[src/rtl/fcmp_sched_if.sv]
// Bundle of the requester-side handshake and the compare-unit bus for fcmp_sched.
// The scheduler uses the slave view; a requester/compare-unit model uses the master view.
interface fcmp_sched_if #(
   parameter int N_REQ = 4
);
   logic [N_REQ-1:0]    req_valid;
   logic [N_REQ-1:0]    req_ready;
   logic [32*N_REQ-1:0] req_a;
   logic [32*N_REQ-1:0] req_b;
   logic [2*N_REQ-1:0]  req_op;
   logic [N_REQ-1:0]    resp_valid;
   logic [31:0]         resp_data;
   logic [31:0]         cmp_a;
   logic [31:0]         cmp_b;
   logic [1:0]          cmp_op;
   logic                cmp_en;
   logic [31:0]         cmp_c;
   logic                cmp_ready;
   logic                busy;
   logic                err;

   modport slave (
      input  req_valid, req_a, req_b, req_op, cmp_c, cmp_ready,
      output req_ready, resp_valid, resp_data, cmp_a, cmp_b, cmp_op, cmp_en, busy, err
   );

   modport master (
      output req_valid, req_a, req_b, req_op, cmp_c, cmp_ready,
      input  req_ready, resp_valid, resp_data, cmp_a, cmp_b, cmp_op, cmp_en, busy, err
   );
endinterface

[src/rtl/fcmp_sched.sv]
// Round-robin scheduler sharing one 1-cycle FP compare unit among N_REQ requesters.
// Grants one request per cycle, issues it to the unit from registers, tracks its
// tag through two stages and routes the unit's result back as a one-hot pulse.
module fcmp_sched #(
   parameter int N_REQ = 4,
   parameter int IDW   = 2
) (
   input  logic         clk,
   input  logic         rstn,
   fcmp_sched_if.slave  bus
);

   logic [IDW-1:0]   ptr_r;
   logic [IDW-1:0]   ptr_next_s;
   logic [IDW-1:0]   gidx_s;
   logic [IDW-1:0]   cand_s;
   logic             any_s;
   logic [N_REQ-1:0] grant_s;
   int               sum_s;

   logic [31:0]      sel_a_s;
   logic [31:0]      sel_b_s;
   logic [1:0]       sel_op_s;

   logic [31:0]      cmp_a_r;
   logic [31:0]      cmp_b_r;
   logic [1:0]       cmp_op_r;
   logic             cmp_en_r;
   logic             v1_r;
   logic             v2_r;
   logic [IDW-1:0]   tag1_r;
   logic [IDW-1:0]   tag2_r;
   logic [N_REQ-1:0] resp_valid_r;
   logic [31:0]      resp_data_r;
   logic             busy_r;
   logic             err_r;

   function automatic logic [N_REQ-1:0] onehot(input logic [IDW-1:0] id);
      onehot = {{(N_REQ-1){1'b0}}, 1'b1} << id;
   endfunction

   // Round-robin search: first valid requester at or after ptr, wrapping at N_REQ.
   always_comb begin
      any_s  = 1'b0;
      gidx_s = '0;
      sum_s  = 0;
      cand_s = '0;
      for (int k = 0; k < N_REQ; k++) begin
         sum_s  = int'(ptr_r) + k;
         sum_s  = (sum_s >= N_REQ) ? (sum_s - N_REQ) : sum_s;
         cand_s = IDW'(sum_s);
         gidx_s = (!any_s && bus.req_valid[cand_s]) ? cand_s : gidx_s;
         any_s  = any_s | bus.req_valid[cand_s];
      end
      grant_s    = any_s ? onehot(gidx_s) : '0;
      ptr_next_s = (gidx_s == IDW'(N_REQ - 1)) ? '0 : (gidx_s + IDW'(1));
   end

   // Operand/opcode mux selecting the granted requester's slices.
   always_comb begin
      sel_a_s  = '0;
      sel_b_s  = '0;
      sel_op_s = '0;
      for (int k = 0; k < N_REQ; k++) begin
         sel_a_s  = (gidx_s == IDW'(k)) ? bus.req_a[k*32 +: 32] : sel_a_s;
         sel_b_s  = (gidx_s == IDW'(k)) ? bus.req_b[k*32 +: 32] : sel_b_s;
         sel_op_s = (gidx_s == IDW'(k)) ? bus.req_op[k*2 +: 2]  : sel_op_s;
      end
   end

   // Issue stage: advance pointer, register operands and tag for the granted op.
   always_ff @(posedge clk or negedge rstn) begin
      if (!rstn) begin
         ptr_r    <= '0;
         cmp_a_r  <= '0;
         cmp_b_r  <= '0;
         cmp_op_r <= '0;
         cmp_en_r <= 1'b0;
         v1_r     <= 1'b0;
         tag1_r   <= '0;
      end else begin
         if (any_s) begin
            ptr_r    <= ptr_next_s;
            cmp_a_r  <= sel_a_s;
            cmp_b_r  <= sel_b_s;
            cmp_op_r <= sel_op_s;
         end else begin
            ptr_r    <= ptr_r;
            cmp_a_r  <= cmp_a_r;
            cmp_b_r  <= cmp_b_r;
            cmp_op_r <= cmp_op_r;
         end
         cmp_en_r <= any_s;
         v1_r     <= any_s;
         tag1_r   <= gidx_s;
      end
   end

   // Result stage: carry the tag one more cycle, then route the unit's result.
   always_ff @(posedge clk or negedge rstn) begin
      if (!rstn) begin
         v2_r         <= 1'b0;
         tag2_r       <= '0;
         busy_r       <= 1'b0;
         resp_valid_r <= '0;
         resp_data_r  <= '0;
      end else begin
         v2_r   <= v1_r;
         tag2_r <= tag1_r;
         busy_r <= any_s | v1_r;
         if (v2_r && bus.cmp_ready) begin
            resp_valid_r <= onehot(tag2_r);
            resp_data_r  <= bus.cmp_c;
         end else begin
            resp_valid_r <= '0;
            resp_data_r  <= resp_data_r;
         end
      end
   end

   // Sticky error: a result without an op in S2, or an op in S2 without a result.
   always_ff @(posedge clk or negedge rstn) begin
      if (!rstn) begin
         err_r <= 1'b0;
      end else if (v2_r != bus.cmp_ready) begin
         err_r <= 1'b1;
      end else begin
         err_r <= err_r;
      end
   end

   assign bus.req_ready  = grant_s & {N_REQ{rstn}};
   assign bus.cmp_a      = cmp_a_r;
   assign bus.cmp_b      = cmp_b_r;
   assign bus.cmp_op     = cmp_op_r;
   assign bus.cmp_en     = cmp_en_r;
   assign bus.resp_valid = resp_valid_r;
   assign bus.resp_data  = resp_data_r;
   assign bus.busy       = busy_r;
   assign bus.err        = err_r;

endmodule

[src/flat_wrapper.sv]
// flat-port wrapper written by rule: the top's interface ports become plain ports
module fcmp_sched_flat 
#(
   parameter int N_REQ = 4,
   parameter int IDW   = 2
)
  (clk, rstn, bus_req_valid, bus_req_a, bus_req_b, bus_req_op, bus_cmp_c, bus_cmp_ready, bus_req_ready, bus_resp_valid, bus_resp_data, bus_cmp_a, bus_cmp_b, bus_cmp_op, bus_cmp_en, bus_busy, bus_err);
  fcmp_sched_if #(.N_REQ(N_REQ)) bus_i ();
  input  logic clk;
  input  logic rstn;
  input wire logic [$bits(bus_i.req_valid)-1:0] bus_req_valid;
  input wire logic [$bits(bus_i.req_a)-1:0] bus_req_a;
  input wire logic [$bits(bus_i.req_b)-1:0] bus_req_b;
  input wire logic [$bits(bus_i.req_op)-1:0] bus_req_op;
  input wire logic [$bits(bus_i.cmp_c)-1:0] bus_cmp_c;
  input wire logic [$bits(bus_i.cmp_ready)-1:0] bus_cmp_ready;
  output wire logic [$bits(bus_i.req_ready)-1:0] bus_req_ready;
  output wire logic [$bits(bus_i.resp_valid)-1:0] bus_resp_valid;
  output wire logic [$bits(bus_i.resp_data)-1:0] bus_resp_data;
  output wire logic [$bits(bus_i.cmp_a)-1:0] bus_cmp_a;
  output wire logic [$bits(bus_i.cmp_b)-1:0] bus_cmp_b;
  output wire logic [$bits(bus_i.cmp_op)-1:0] bus_cmp_op;
  output wire logic [$bits(bus_i.cmp_en)-1:0] bus_cmp_en;
  output wire logic [$bits(bus_i.busy)-1:0] bus_busy;
  output wire logic [$bits(bus_i.err)-1:0] bus_err;
  assign bus_i.req_valid = bus_req_valid;
  assign bus_i.req_a = bus_req_a;
  assign bus_i.req_b = bus_req_b;
  assign bus_i.req_op = bus_req_op;
  assign bus_i.cmp_c = bus_cmp_c;
  assign bus_i.cmp_ready = bus_cmp_ready;
  assign bus_req_ready = bus_i.req_ready;
  assign bus_resp_valid = bus_i.resp_valid;
  assign bus_resp_data = bus_i.resp_data;
  assign bus_cmp_a = bus_i.cmp_a;
  assign bus_cmp_b = bus_i.cmp_b;
  assign bus_cmp_op = bus_i.cmp_op;
  assign bus_cmp_en = bus_i.cmp_en;
  assign bus_busy = bus_i.busy;
  assign bus_err = bus_i.err;
  fcmp_sched #(.N_REQ(N_REQ), .IDW(IDW)) u_core (.clk(clk), .rstn(rstn), .bus(bus_i));
endmodule
[config.mk]
export PLATFORM = asap7
export DESIGN_NAME = fcmp_sched_flat
export DESIGN_NICKNAME = d
export VERILOG_FILES = /design/src/rtl/fcmp_sched_if.sv /design/src/rtl/fcmp_sched.sv /design/src/flat_wrapper.sv
export SDC_FILE = /design/constraint.sdc
export NUM_CORES = 1
export LEC_CHECK = 0
export BUFFER_PORTS_ARGS = -buffer_cell BUFx2_ASAP7_75t_R
export CAP_MARGIN = 20
export CELL_PAD_IN_SITES_DETAIL_PLACEMENT = 0
export CELL_PAD_IN_SITES_GLOBAL_PLACEMENT = 1
export CORE_UTILIZATION = 35
export CORNER = BC
export CTS_CLUSTER_DIAMETER = 20
export DETAILED_ROUTE_END_ITERATION = 8
export GPL_ROUTABILITY_DRIVEN = 0
export MAX_ROUTING_LAYER = M5
export PLACE_DENSITY_LB_ADDON = 0.1
export SYNTH_ARGS = -nofsm -noshare
export SYNTH_HDL_FRONTEND = slang
export SYNTH_SLANG_ARGS = --single-unit
[constraint.sdc]
# times in ps, capacitances in fF
create_clock -name clk -period 262 [get_ports clk]
set_input_delay 39.3 -clock clk [delete_from_list [all_inputs] [get_ports clk]]
set_output_delay 39.3 -clock clk [all_outputs]
set_load 0.5 [all_outputs]
==> results of run 1 <==
## worst paths after layout
check | start | to | slack [ps]
setup / recovery | u_core.ptr_r[0]$_DFFE_PN0P_ | bus_req_ready[2] | 6
hold / removal | rstn | u_core.bus.cmp_a[0]$_DFFE_PN0P_ | 3
setup reg to reg | u_core.ptr_r[0]$_DFFE_PN0P_ | u_core.bus.cmp_a[29]$_DFFE_PN0P_ | 21
hold reg to reg | u_core.tag1_r[0]$_DFF_PN0_ | u_core.tag2_r[0]$_DFF_PN0_ | 29
max in group asynchronous | rstn | u_core.bus.cmp_a[18]$_DFFE_PN0P_ | 153
min in group clk | bus_cmp_ready | u_core.bus.err$_DFFE_PN0P_ | 6
## registers in the layout, indices dropped and copies added (netlist names)
name	flops
u_core.bus.cmp_a	32
u_core.bus.cmp_b	32
u_core.bus.resp_data	32
u_core.bus.resp_valid	4
u_core.bus.cmp_op	2
u_core.ptr_r	2
u_core.tag1_r	2
u_core.tag2_r	2
u_core.bus.busy	1
u_core.bus.cmp_en	1
u_core.bus.err	1
u_core.v2_r	1
## worst max-delay path, stage by stage (launching register included)
cell and delay (ps):
DFFASRHQNx1 52, BUFx3 20, BUFx3 16, NAND2x2 10, AND2x2 17, OA211x2 21, AND2x2 16, BUFx2 13
## metrics by stage
stage / cells / util, % / cell area, µm² / power (mW)
after floorplan: 863 / - / 112 / 1.77
after global routing: 1408 / 48.8 / 147 / 2.59
final: 1408 / 48.8 / 147 / 2.50
after global placement: 1349 / 47.0 / 141 / 2.12
after CTS: 1403 / 48.6 / 146 / 2.50
after detailed placement: 1349 / 47.0 / 141 / 2.12
## metal layers
layer / up-vias / part of all wire [%] / track usage (%)
M4: 268 / 10 / 3.64
M6: 0 / 0 / -
M3: 900 / 43 / 21.3
M7: - / 0 / -
M1: 3721 / - / -
M5: 0 / 9.7 / 6.98
M2: 5532 / 37 / 25.8
## area by class of cell
class	instances	area, µm²	share of cell area [%]
multi-input combinational	437	51.6	35.2
sequential	112	42.5	29.0
timing repair buffer	485	36.7	25.0
inverter	118	5.22	3.56
tie	112	4.90	3.34
tap	128	3.73	2.55
clock inverter	6	1.08	0.736
clock buffer	10	0.991	0.676
## report_power, final
part           switching (mW)  internal (mW)
sequential             0.0578          0.768
combinational           0.578          0.728
clock                   0.255          0.112
total                   0.891           1.61
## placed cells by master, fill, tap and decap left out, types with 2 or more instances in the layout
| cell | count |
|---|---|
| AO221x1 | 67 |
| AO22x1 | 2 |
| BUFx3 | 30 |
| AND3x1 | 5 |
| BUFx4 | 9 |
| OR3x1 | 4 |
| OA211x2 | 136 |
| BUFx2 | 444 |
| AO21x1 | 37 |
| AND2x2 | 6 |
| NAND2x2 | 2 |
| BUFx6f | 12 |
| INVx1 | 114 |
| OA22x2 | 66 |
| INVx2 | 4 |
| OAI21x1 | 2 |
| OA21x2 | 69 |
| TIEHIx1 | 112 |
| NAND2x1 | 3 |
| NOR2x1 | 33 |
| INVx5 | 4 |
| DFFASRHQNx1 | 112 |
## cell families after synthesis
logic type             synth area share (%)
AO/OA/AOI/OAI                          43.4
buffers and inverters                  11.9
flip-flops                             39.8
AND/OR/NAND/NOR                        4.63
XOR/XNOR                              0.150
other                                0.0410
## repair_timing
| action | in CTS | in global routing |
|---|---|---|
| pin swaps | 2 | 1 |
| setup buffers | 5 | 5 |
| hold endpoints to repair | 52 | 0 |
| gates resized for setup | 1 | 0 |
| endpoints found under the setup margin | 4 | 2 |
| hold buffers | 33 | 0 |
==> summary.txt, run 1 <==
Place
  – Port Buffers: 411
  – Pre-CTS setup slack: 29.8 ps
  – DP HPWL: 2780 µm

Timing
  – Crit share post-route: 97.5%
  – Final setup viols: 0
  – Clock skew: 3.67 ps
  – Hold_ws: 3.15 ps
  – Setup slack after layout: 6.46 ps
  – Final hold viol count: 0
  – Fmax: 3.91 GHz
  – Min Tclk post-route: 256 ps
  – Max-slew violations: 0
  – Slew HR: 52.1%
  – RSZ-0062 raised after global routing: false
  – Setup TNS: 0 ps
  – Worst Max-Slew Pin Slew: 153 ps

Floorplan
  – Ports: 412
  – Initial Utilization: 35.5%
  – Die Y: 19.5 µm
  – Core Footprint: 300 µm²
  – Die area: 379 µm²
  – Row cnt: 64
  – Die Wd: 19.5 µm

Drt
  – DR vias: 10.4k
  – M3 wire len: 1620 µm
  – Initial DRC Count: 243
  – DRT antenna net count: 0
  – Routed WL per cell: 2.69 µm
  – DRC: 0
  – M4 wire len: 385 µm
  – First-pass DRT Iterations: 4
  – Final wirelength: 3790 µm
  – Via-to-Cell Ratio: 7.40
  – DRT M2 WL: 1410 µm

Clocking
  – CTS Root Cell: BUFx4
  – Worst-Skew Late Latency: 51 ps
  – Clock tree from TritonCTS: built
  – Num CTS Buffers: 9
  – Clock sinks: 112
  – H-tree Lvls: 3
  – CTS max path bufs: 2
  – Clock transition at path regs: 26 ps

Worst setup path
  – Worst path required time: 223 ps
  – Reg2reg path depth: 8
  – CP startpoint kind: flop
  – Setup crit end kind: output port
  – Kind of critical path: flop to output port
  – Critical Path Fanout Max: 4
  – Worst Path Arrival: 216 ps

Logic synthesis
  – Avg Synthesized Cell Area: 0.142 µm²
  – Top area cells in the synthesized netlist: DFFASRHQNx1 (40%), OA211x2 (15%), AO221x1 (9.2%), OA22x2 (9.0%), OA21x2 (6.6%)
  – Yosys reg bits: 112
  – Part of the Yosys area used for sequential elements: 39.8%
  – Post-synth top area share: 39.8%
  – Synth Instances: 752
  – Most frequent cells after synthesis: OA211x2 (136), INVx1 (115), DFFASRHQNx1 (112)
  – Mapped cell area: 107 µm²
  – Ys async rst share: 100%
  – Ys Warns: 1
  – Netlist cell types: 26
  – Yosys top cell by area: DFFASRHQNx1
  – Main synth FF type: DFFASRHQNx1
  – Most instantiated library cell after synthesis: OA211x2

Global routing
  – Overflow left after global routing: 0
  – Largest net degree at the start of global routing: 52
  – First-pass GRT wire length: 5520 µm
  – Vias in the first global route: 9497
  – Gr usage total: 15.2%

Finish
  – Layout fillers: 1638
  – Share of post-route cells with drive strength above 1: 61.5%
  – ANT cells: 0
  – # nets final: 1578
  – Area delta synth->final: 37.4%

Outcome
  – Status: finished, final reports clean

Job
  – Max cap viols: 0

Power and ir drop
  – Peak supply drop: 3.49 mV
  – LEAKAGE: 69.2 nW
  – Pwr dens: 17000 nW/µm²

Worst hold path
  – Hold Path Class: input port to async pin
No activity file was read; power rests on OpenSTA's default activity.
==> inputs of run 2 (changes only) <==
Settings changed: CORE_ASPECT_RATIO set to 0.5.
==> run 2 against run 1 <==
Net effect: hold slack got worse by 0.66 ps; critical endpoint is now bus_req_ready[0]; fmax grew 0.71%; clock power grew 17%; largest cell class unchanged; register-to-register slack improved by 12 ps; design area is 2.8% lower.
==> summary.txt, run 2 (synthesized netlist as in run 1, its figures left out) <==
Floorplan
  – Initial Utilization: 35.7% (+0.15 points)
  – Ports: 412 (unchanged)
  – Row cnt: 45 (-30%)
  – Die Y: 14.3 µm (-26%)
  – Die area: 383 µm² (+1.1%)
  – Core Footprint: 299 µm² (-0.43%)
  – Die Wd: 26.7 µm (+37%)

Timing
  – Worst Max-Slew Pin Slew: 214 ps (+60.4 ps)
  – Min Tclk post-route: 254 ps (-1.81 ps)
  – RSZ-0062 raised after global routing: false
  – Clock skew: 2.52 ps (-1.15 ps)
  – Max-slew violations: 0 (unchanged)
  – Fmax: 3.94 GHz (+0.71%)
  – Final hold viol count: 0 (unchanged)
  – Crit share post-route: 96.8% (-0.69 points)
  – Final setup viols: 0 (unchanged)
  – Setup TNS: 0 ps (unchanged)
  – Slew HR: 33.3% (-19 points)

Finish
  – Most frequent cells in the layout: BUFx2 (413), OA211x2 (136), INVx1 (114), DFFASRHQNx1 (112), TIEHIx1 (112)
  – Cell Count, Final, Fillers Out: 1331 (-5.5%)
  – # nets final: 1539 (-2.5%)
  – Commonest non-fill, non-tap cell in the layout: BUFx2
  – Share of post-route cells with drive strength above 1: 60.3% (-1.2 points)
  – ANT cells: 0 (unchanged)
  – Area delta synth->final: 33.6%
  – Layout fillers: 1673 (+2.1%)

Power and ir drop
  – LEAKAGE: 67.7 nW (-2.3%)
  – Power Total: 2.54 mW (+1.5%)
  – Peak supply drop: 4.97 mV (+42%)
  – Pwr dens: 17800 nW/µm² (+4.4%)

Clocking
  – Clock tree from TritonCTS: built
  – Post-CTS Resized: 0 (-1)
  – CTS Root Cell: BUFx8
  – H-tree Lvls: 3 (unchanged)
  – Clock sinks: 112 (unchanged)
  – CTS max path bufs: 2 (unchanged)
  – Num CTS Buffers: 9 (unchanged)
  – Worst-Skew Late Latency: 45 ps (-6 ps)
  – Clock transition at path regs: 17 ps (-9 ps)

Outcome
  – Status: finished, final reports clean

Drt
  – DRC: 0 (unchanged)
  – M4 wire len: 418 µm (+8.6%)
  – First-pass DRT Iterations: 4 (unchanged)
  – DRT M2 WL: 1290 µm (-8.8%)
  – DR vias: 10.4k (-0.68%)
  – Final wirelength: 3740 µm (-1.1%)
  – Routed WL per cell: 2.81 µm (+4.6%)
  – DRT antenna net count: 0 (unchanged)
  – Via-to-Cell Ratio: 7.78 (+5.1%)
  – M3 wire len: 1630 µm (+0.62%)
  – Initial DRC Count: 244 (+0.41%)

Place
  – Cell total after placement: 1308 (-3.0%)
  – DP HPWL: 2800 µm (+0.60%)
  – Port Buffers: 411 (unchanged)

Worst setup path
  – Worst Path Arrival: 214 ps (-2 ps)
  – Kind of critical path: flop to output port
  – Setup crit end kind: output port
  – CP startpoint kind: flop
  – Worst path required time: 223 ps (about the same)
  – Critical Path Fanout Max: 15 (+11)

Global routing
  – Gr usage total: 15.0% (-0.15 points)
  – First-pass GRT wire length: 5490 µm (-0.58%)
  – Overflow left after global routing: 0 (unchanged)
  – Largest net degree at the start of global routing: 77 (+48%)
  – Vias in the first global route: 9646 (+1.6%)

Job
  – Max cap viols: 0 (unchanged)

Worst hold path
  – Hold Path Class: input port to async pin
run 2: changes by cell type in the layout (fill, tap and decap cells not counted), moves of 2 or more:
cell | before | now
BUFx2 | 444 | 413
BUFx3 | 30 | 24
BUFx4 | 9 | 0
BUFx6f | 12 | 10
BUFx8 | 0 | 9
run 2: final timing paths:
kind | from | end | slack [ps] | cells past startpoint
worst max-delay path | u_core.ptr_r[0]$_DFFE_PN0P_ | bus_req_ready[0] | 8 | 5
worst min-delay path | rstn | u_core.bus.cmp_b[3]$_DFFE_PN0P_ | 2 | 2
worst max register to register | u_core.ptr_r[0]$_DFFE_PN0P_ | u_core.bus.cmp_a[4]$_DFFE_PN0P_ | 33 | 7
worst min register to register | u_core.tag1_r[1]$_DFF_PN0_ | u_core.tag2_r[1]$_DFF_PN0_ | 31 | 1
max in group asynchronous | rstn | u_core.bus.resp_valid[1]$_DFF_PN0_ | 160 | 3
min in group clk | bus_cmp_c[11] | u_core.bus.resp_data[11]$_DFFE_PN0P_ | 5 | 2
run 2: area by class of cell:
type	instances	area, µm²	area share, %
sequential	112	42.5	29.8
clock buffer	10	1.65	1.16
tap	90	2.62	1.84
timing repair buffer	446	33.6	23.6
clock inverter	6	0.598	0.420
multi-input combinational	437	51.5	36.1
tie	112	4.90	3.44
inverter	118	5.22	3.66
run 2: critical path, stage by stage, from the launching register on:
cell and delay [ps]:
DFFASRHQNx1 48, AO21x1 26, OR3x1 27, NAND2x2 29, AND3x1 23, BUFx2 14
run 2: stage by stage:
step	setup WS [ps]	instance area, µm²	hold WS (ps)	util [%]
CTS	2.12	142	0.0965	47.5
global placement	32.6	140	31.5	46.7
global route	1.65	142	1.12	47.6
detailed placement	32.0	140	31.8	46.7
finish	8.28	142	2.49	47.6
floorplan	59.5	112	22.4	-
run 2: per-layer routing:
| layer | up-vias | track usage (%) | part of all wire, % |
|---|---|---|---|
| M3 | 871 | 21.2 | 44 |
| M1 | 3643 | - | - |
| M6 | 0 | - | 0 |
| M4 | 371 | 4.39 | 11 |
| M5 | 0 | 7.32 | 11 |
| M2 | 5465 | 24.4 | 34 |
| M7 | - | - | 0 |
run 2: report_power, final:
part	switching [mW]	internal, mW	total, mW
Combinational	0.574	0.705	1.28
Clock	0.249	0.179	0.428
Sequential	0.0580	0.771	0.829
run 2: timing repair:
| action | in CTS | in global routing |
|---|---|---|
| setup endpoints to repair | 3 | 1 |
| pin swaps | 0 | 1 |
| hold buffers | 2 | 0 |
| endpoints found under the hold margin | 7 | 0 |
| setup buffers | 1 | 4 |
==> inputs of run 3 (changes only) <==
--- a/config.mk
+++ b/config.mk
@@ -19,2 +19,3 @@
 export PLACE_DENSITY_LB_ADDON = 0.1
+export SKIP_LAST_GASP = 1
 export SYNTH_ARGS = -nofsm -noshare
==> constraint.sdc (replaced) <==
# times in ps, capacitances in fF
create_clock -name clk -period 262 [get_ports clk]
set_input_delay 13.1 -clock clk [delete_from_list [all_inputs] [get_ports clk]]
set_output_delay 13.1 -clock clk [all_outputs]
set_load 0.5 [all_outputs]
==> run 3 against run 2 <==
Net effect: die area stayed put; core utilization grew 5.4 points; non-clock buffer count grew 204; wire length grew 2.8%; hold slack better by 0.37 ps; final cell count rose by 15%; design area rose by 11%; clock-buffer cell count is the same; critical endpoint unchanged; largest cell class unchanged; largest power group unchanged.
==> summary.txt, run 3 (synthesized netlist as in run 1, its figures left out) <==
Timing
  – Min Tclk post-route: 245 ps (-8.24 ps)
  – Setup TNS: 0 ps (unchanged)
  – RSZ-0062 raised after global routing: false
  – Clock skew: 2.61 ps (+0.0870 ps)
  – Fmax: 4.07 GHz (+3.4%)
  – Hold_ws: 2.87 ps (+0.375 ps)
  – Slew HR: 42.0% (+8.8 points)
  – Crit share post-route: 93.7% (-3.1 points)
  – Final setup viols: 0 (unchanged)
  – Max-slew violations: 0 (unchanged)
  – Worst Max-Slew Pin Slew: 185 ps (-28.1 ps)
  – Final hold viol count: 0 (unchanged)

Drt
  – DRT M2 WL: 1320 µm (+2.3%)
  – First-pass DRT Iterations: 4 (unchanged)
  – M3 wire len: 1680 µm (+3.0%)
  – M4 wire len: 404 µm (-3.3%)
  – Via-to-Cell Ratio: 7.33 (-5.7%)
  – DRT antenna net count: 0 (unchanged)
  – DRC: 0 (unchanged)
  – Final wirelength: 3850 µm (+2.8%)
  – Initial DRC Count: 300 (+23%)
  – Routed WL per cell: 2.51 µm (-11%)
  – DR vias: 11.3k (+8.7%)

Clocking
  – CTS Root Cell: BUFx8
  – Worst-Skew Late Latency: 45 ps (about the same)
  – CTS max path bufs: 2 (unchanged)
  – H-tree Lvls: 3 (unchanged)
  – Num CTS Buffers: 9 (unchanged)
  – Clock transition at path regs: 17 ps (about the same)
  – Clock sinks: 112 (unchanged)
  – Post-CTS Resized: 0 (unchanged)
  – Clock tree from TritonCTS: built

Worst setup path
  – Critical Path Fanout Max: 18 (+3)
  – Crit Reg-Reg Startpoint: u_core.ptr_r[1]$_DFFE_PN0P_
  – Worst Setup SP: u_core.ptr_r[1]$_DFFE_PN0P_
  – Setup crit end kind: output port
  – Worst path required time: 249 ps (+26 ps)
  – FF-to-FF setup slack: 29 ps (-4 ps)
  – CP most frequent cell: BUFx6f
  – CP Cell Sequence: BUFx6f > OR3x1 > NAND2x2 > BUFx6f > AND3x1 > BUFx2
  – Slowest cell on crit path: DFFASRHQNx1
  – Worst Path Arrival: 232 ps (+18 ps)
  – R2r endpoint: u_core.bus.cmp_a[21]$_DFFE_PN0P_
  – Reg2reg path depth: 8 (+1)
  – CP peak stage delay: 53 ps (+5 ps)
  – Kind of critical path: flop to output port
  – Setup crit end: bus_req_ready[0]
  – CP startpoint kind: flop

Power and ir drop
  – Pwr dens: 17000 nW/µm² (-4.3%)
  – Internal power: 1.77 mW (+7.0%)
  – Peak supply drop: 5.07 mV (+2.0%)
  – Switching pwr: 931 µW (+5.7%)
  – Comb pwr share: 51.7% (+1.3 points)
  – Clock share of power: 17.6% (+0.7 points)
  – Sw frac: 34.4% (-0.28 points)
  – LEAKAGE: 76.9 nW (+14%)
  – Sequential power share: 30.7% (-2.0 points)

Floorplan
  – Row cnt: 45 (unchanged)
  – Ports: 412 (unchanged)
  – Die Y: 14.3 µm (unchanged)
  – Die area: 383 µm² (unchanged)
  – Core Footprint: 299 µm² (unchanged)
  – Die Wd: 26.7 µm (unchanged)
  – Initial Utilization: 35.7% (unchanged)

Global routing
  – Vias in the first global route: 10.7k (+11%)
  – Largest net degree at the start of global routing: 69 (-10%)
  – Gr usage total: 15.6% (+0.54 points)
  – Overflow left after global routing: 0 (unchanged)
  – First-pass GRT wire length: 5740 µm (+4.6%)

Finish
  – # nets final: 1743 (+13%)
  – Share of post-route cells with drive strength above 1: 65.9% (+5.6 points)
  – Layout fillers: 1687 (+0.84%)
  – Area delta synth->final: 48.8%
  – ANT cells: 0 (unchanged)
  – Most frequent cells in the layout: BUFx2 (619), OA211x2 (136), INVx1 (114), DFFASRHQNx1 (112), TIEHIx1 (112)
  – Commonest non-fill, non-tap cell in the layout: BUFx2

Outcome
  – Status: finished, final reports clean

Worst hold path
  – Hold Path Class: input port to flop
  – Worst Hold Launch: bus_req_a[36]

Place
  – DP HPWL: 2740 µm (-2.0%)
  – Port Buffers: 411 (unchanged)

Job
  – Max cap viols: 0 (unchanged)
run 3: cell count changes in the layout (fill, tap and decap cells not counted), moves of 2 or more:
cell / previous run / this run
BUFx2: 413 / 619
BUFx3: 24 / 20
CKINVDCx5p33: 0 / 2
CKINVDCx6p67: 0 / 2
INVx5: 5 / 1
run 3: power groups by stage:
stage          Sequential [mW]  Clock (mW)  Combinational, mW
5_1_grt                  0.836       0.502               1.46
6_report                 0.829       0.475               1.40
4_1_cts                  0.832       0.482               1.39
3_5_place_dp             0.847           0               1.27
2_1_floorplan            0.837           0              0.930
3_3_place_gp             0.846           0               1.26
run 3: final cells by class:
class                   count  area, µm²  area share [%]
well taps                  90       2.62            1.65
repair buffers            650       48.5            30.5
clock buffers              10       1.81            1.14
flip-flops and latches    112       42.5            26.8
multi-input cells         437       51.5            32.4
clock inverters             6       1.76            1.11
tie cells                 112       4.90            3.09
inverters                 118       5.22            3.29
run 3: timing repair:
item,CTS,global route
endpoints found under the hold margin,151,8
hold buffers,202,7
setup endpoints to repair,0,3
setup buffers,0,2
run 3: metal layers:
metal | vias up | GRT usage, % | part of all wire, %
M1 | 4051 | - | -
M2 | 5856 | 25.0 | 34
M3 | 952 | 22.0 | 44
M4 | 393 | 4.17 | 10
M5 | 0 | 8.27 | 12
M6 | 0 | - | 0
M7 | - | - | 0
run 3: worst min-delay path by stage:
stage                                      endpoint  cells after the start
2_1_floorplan             u_core.bus.busy$_DFF_PN0_                      0
4_1_cts             u_core.bus.cmp_a[3]$_DFFE_PN0P_                      3
6_report            u_core.bus.cmp_a[4]$_DFFE_PN0P_                      3
3_5_place_dp   u_core.bus.resp_data[10]$_DFFE_PN0P_                      2
3_3_place_gp    u_core.bus.resp_data[8]$_DFFE_PN0P_                      2
5_1_grt        u_core.bus.resp_data[22]$_DFFE_PN0P_                      4
run 3: metrics by stage:
stage	util (%)	total power [mW]	cell area [µm²]	cells	worst slack, ps
after floorplan	-	1.77	112	863	65.8
after global placement	46.7	2.11	140	1308	34.2
after detailed placement	46.7	2.12	140	1308	31.9
after CTS	52.8	2.70	158	1526	6.10
after global routing	53.0	2.80	159	1535	7.20
final	53.0	2.70	159	1535	16.5
run 3: worst max-delay path: cells and delay by family (launching register included):
family	cells	cell delay (ps)
buffers and inverters	3	56
AND/OR/NAND/NOR	3	67
flip-flops	1	53
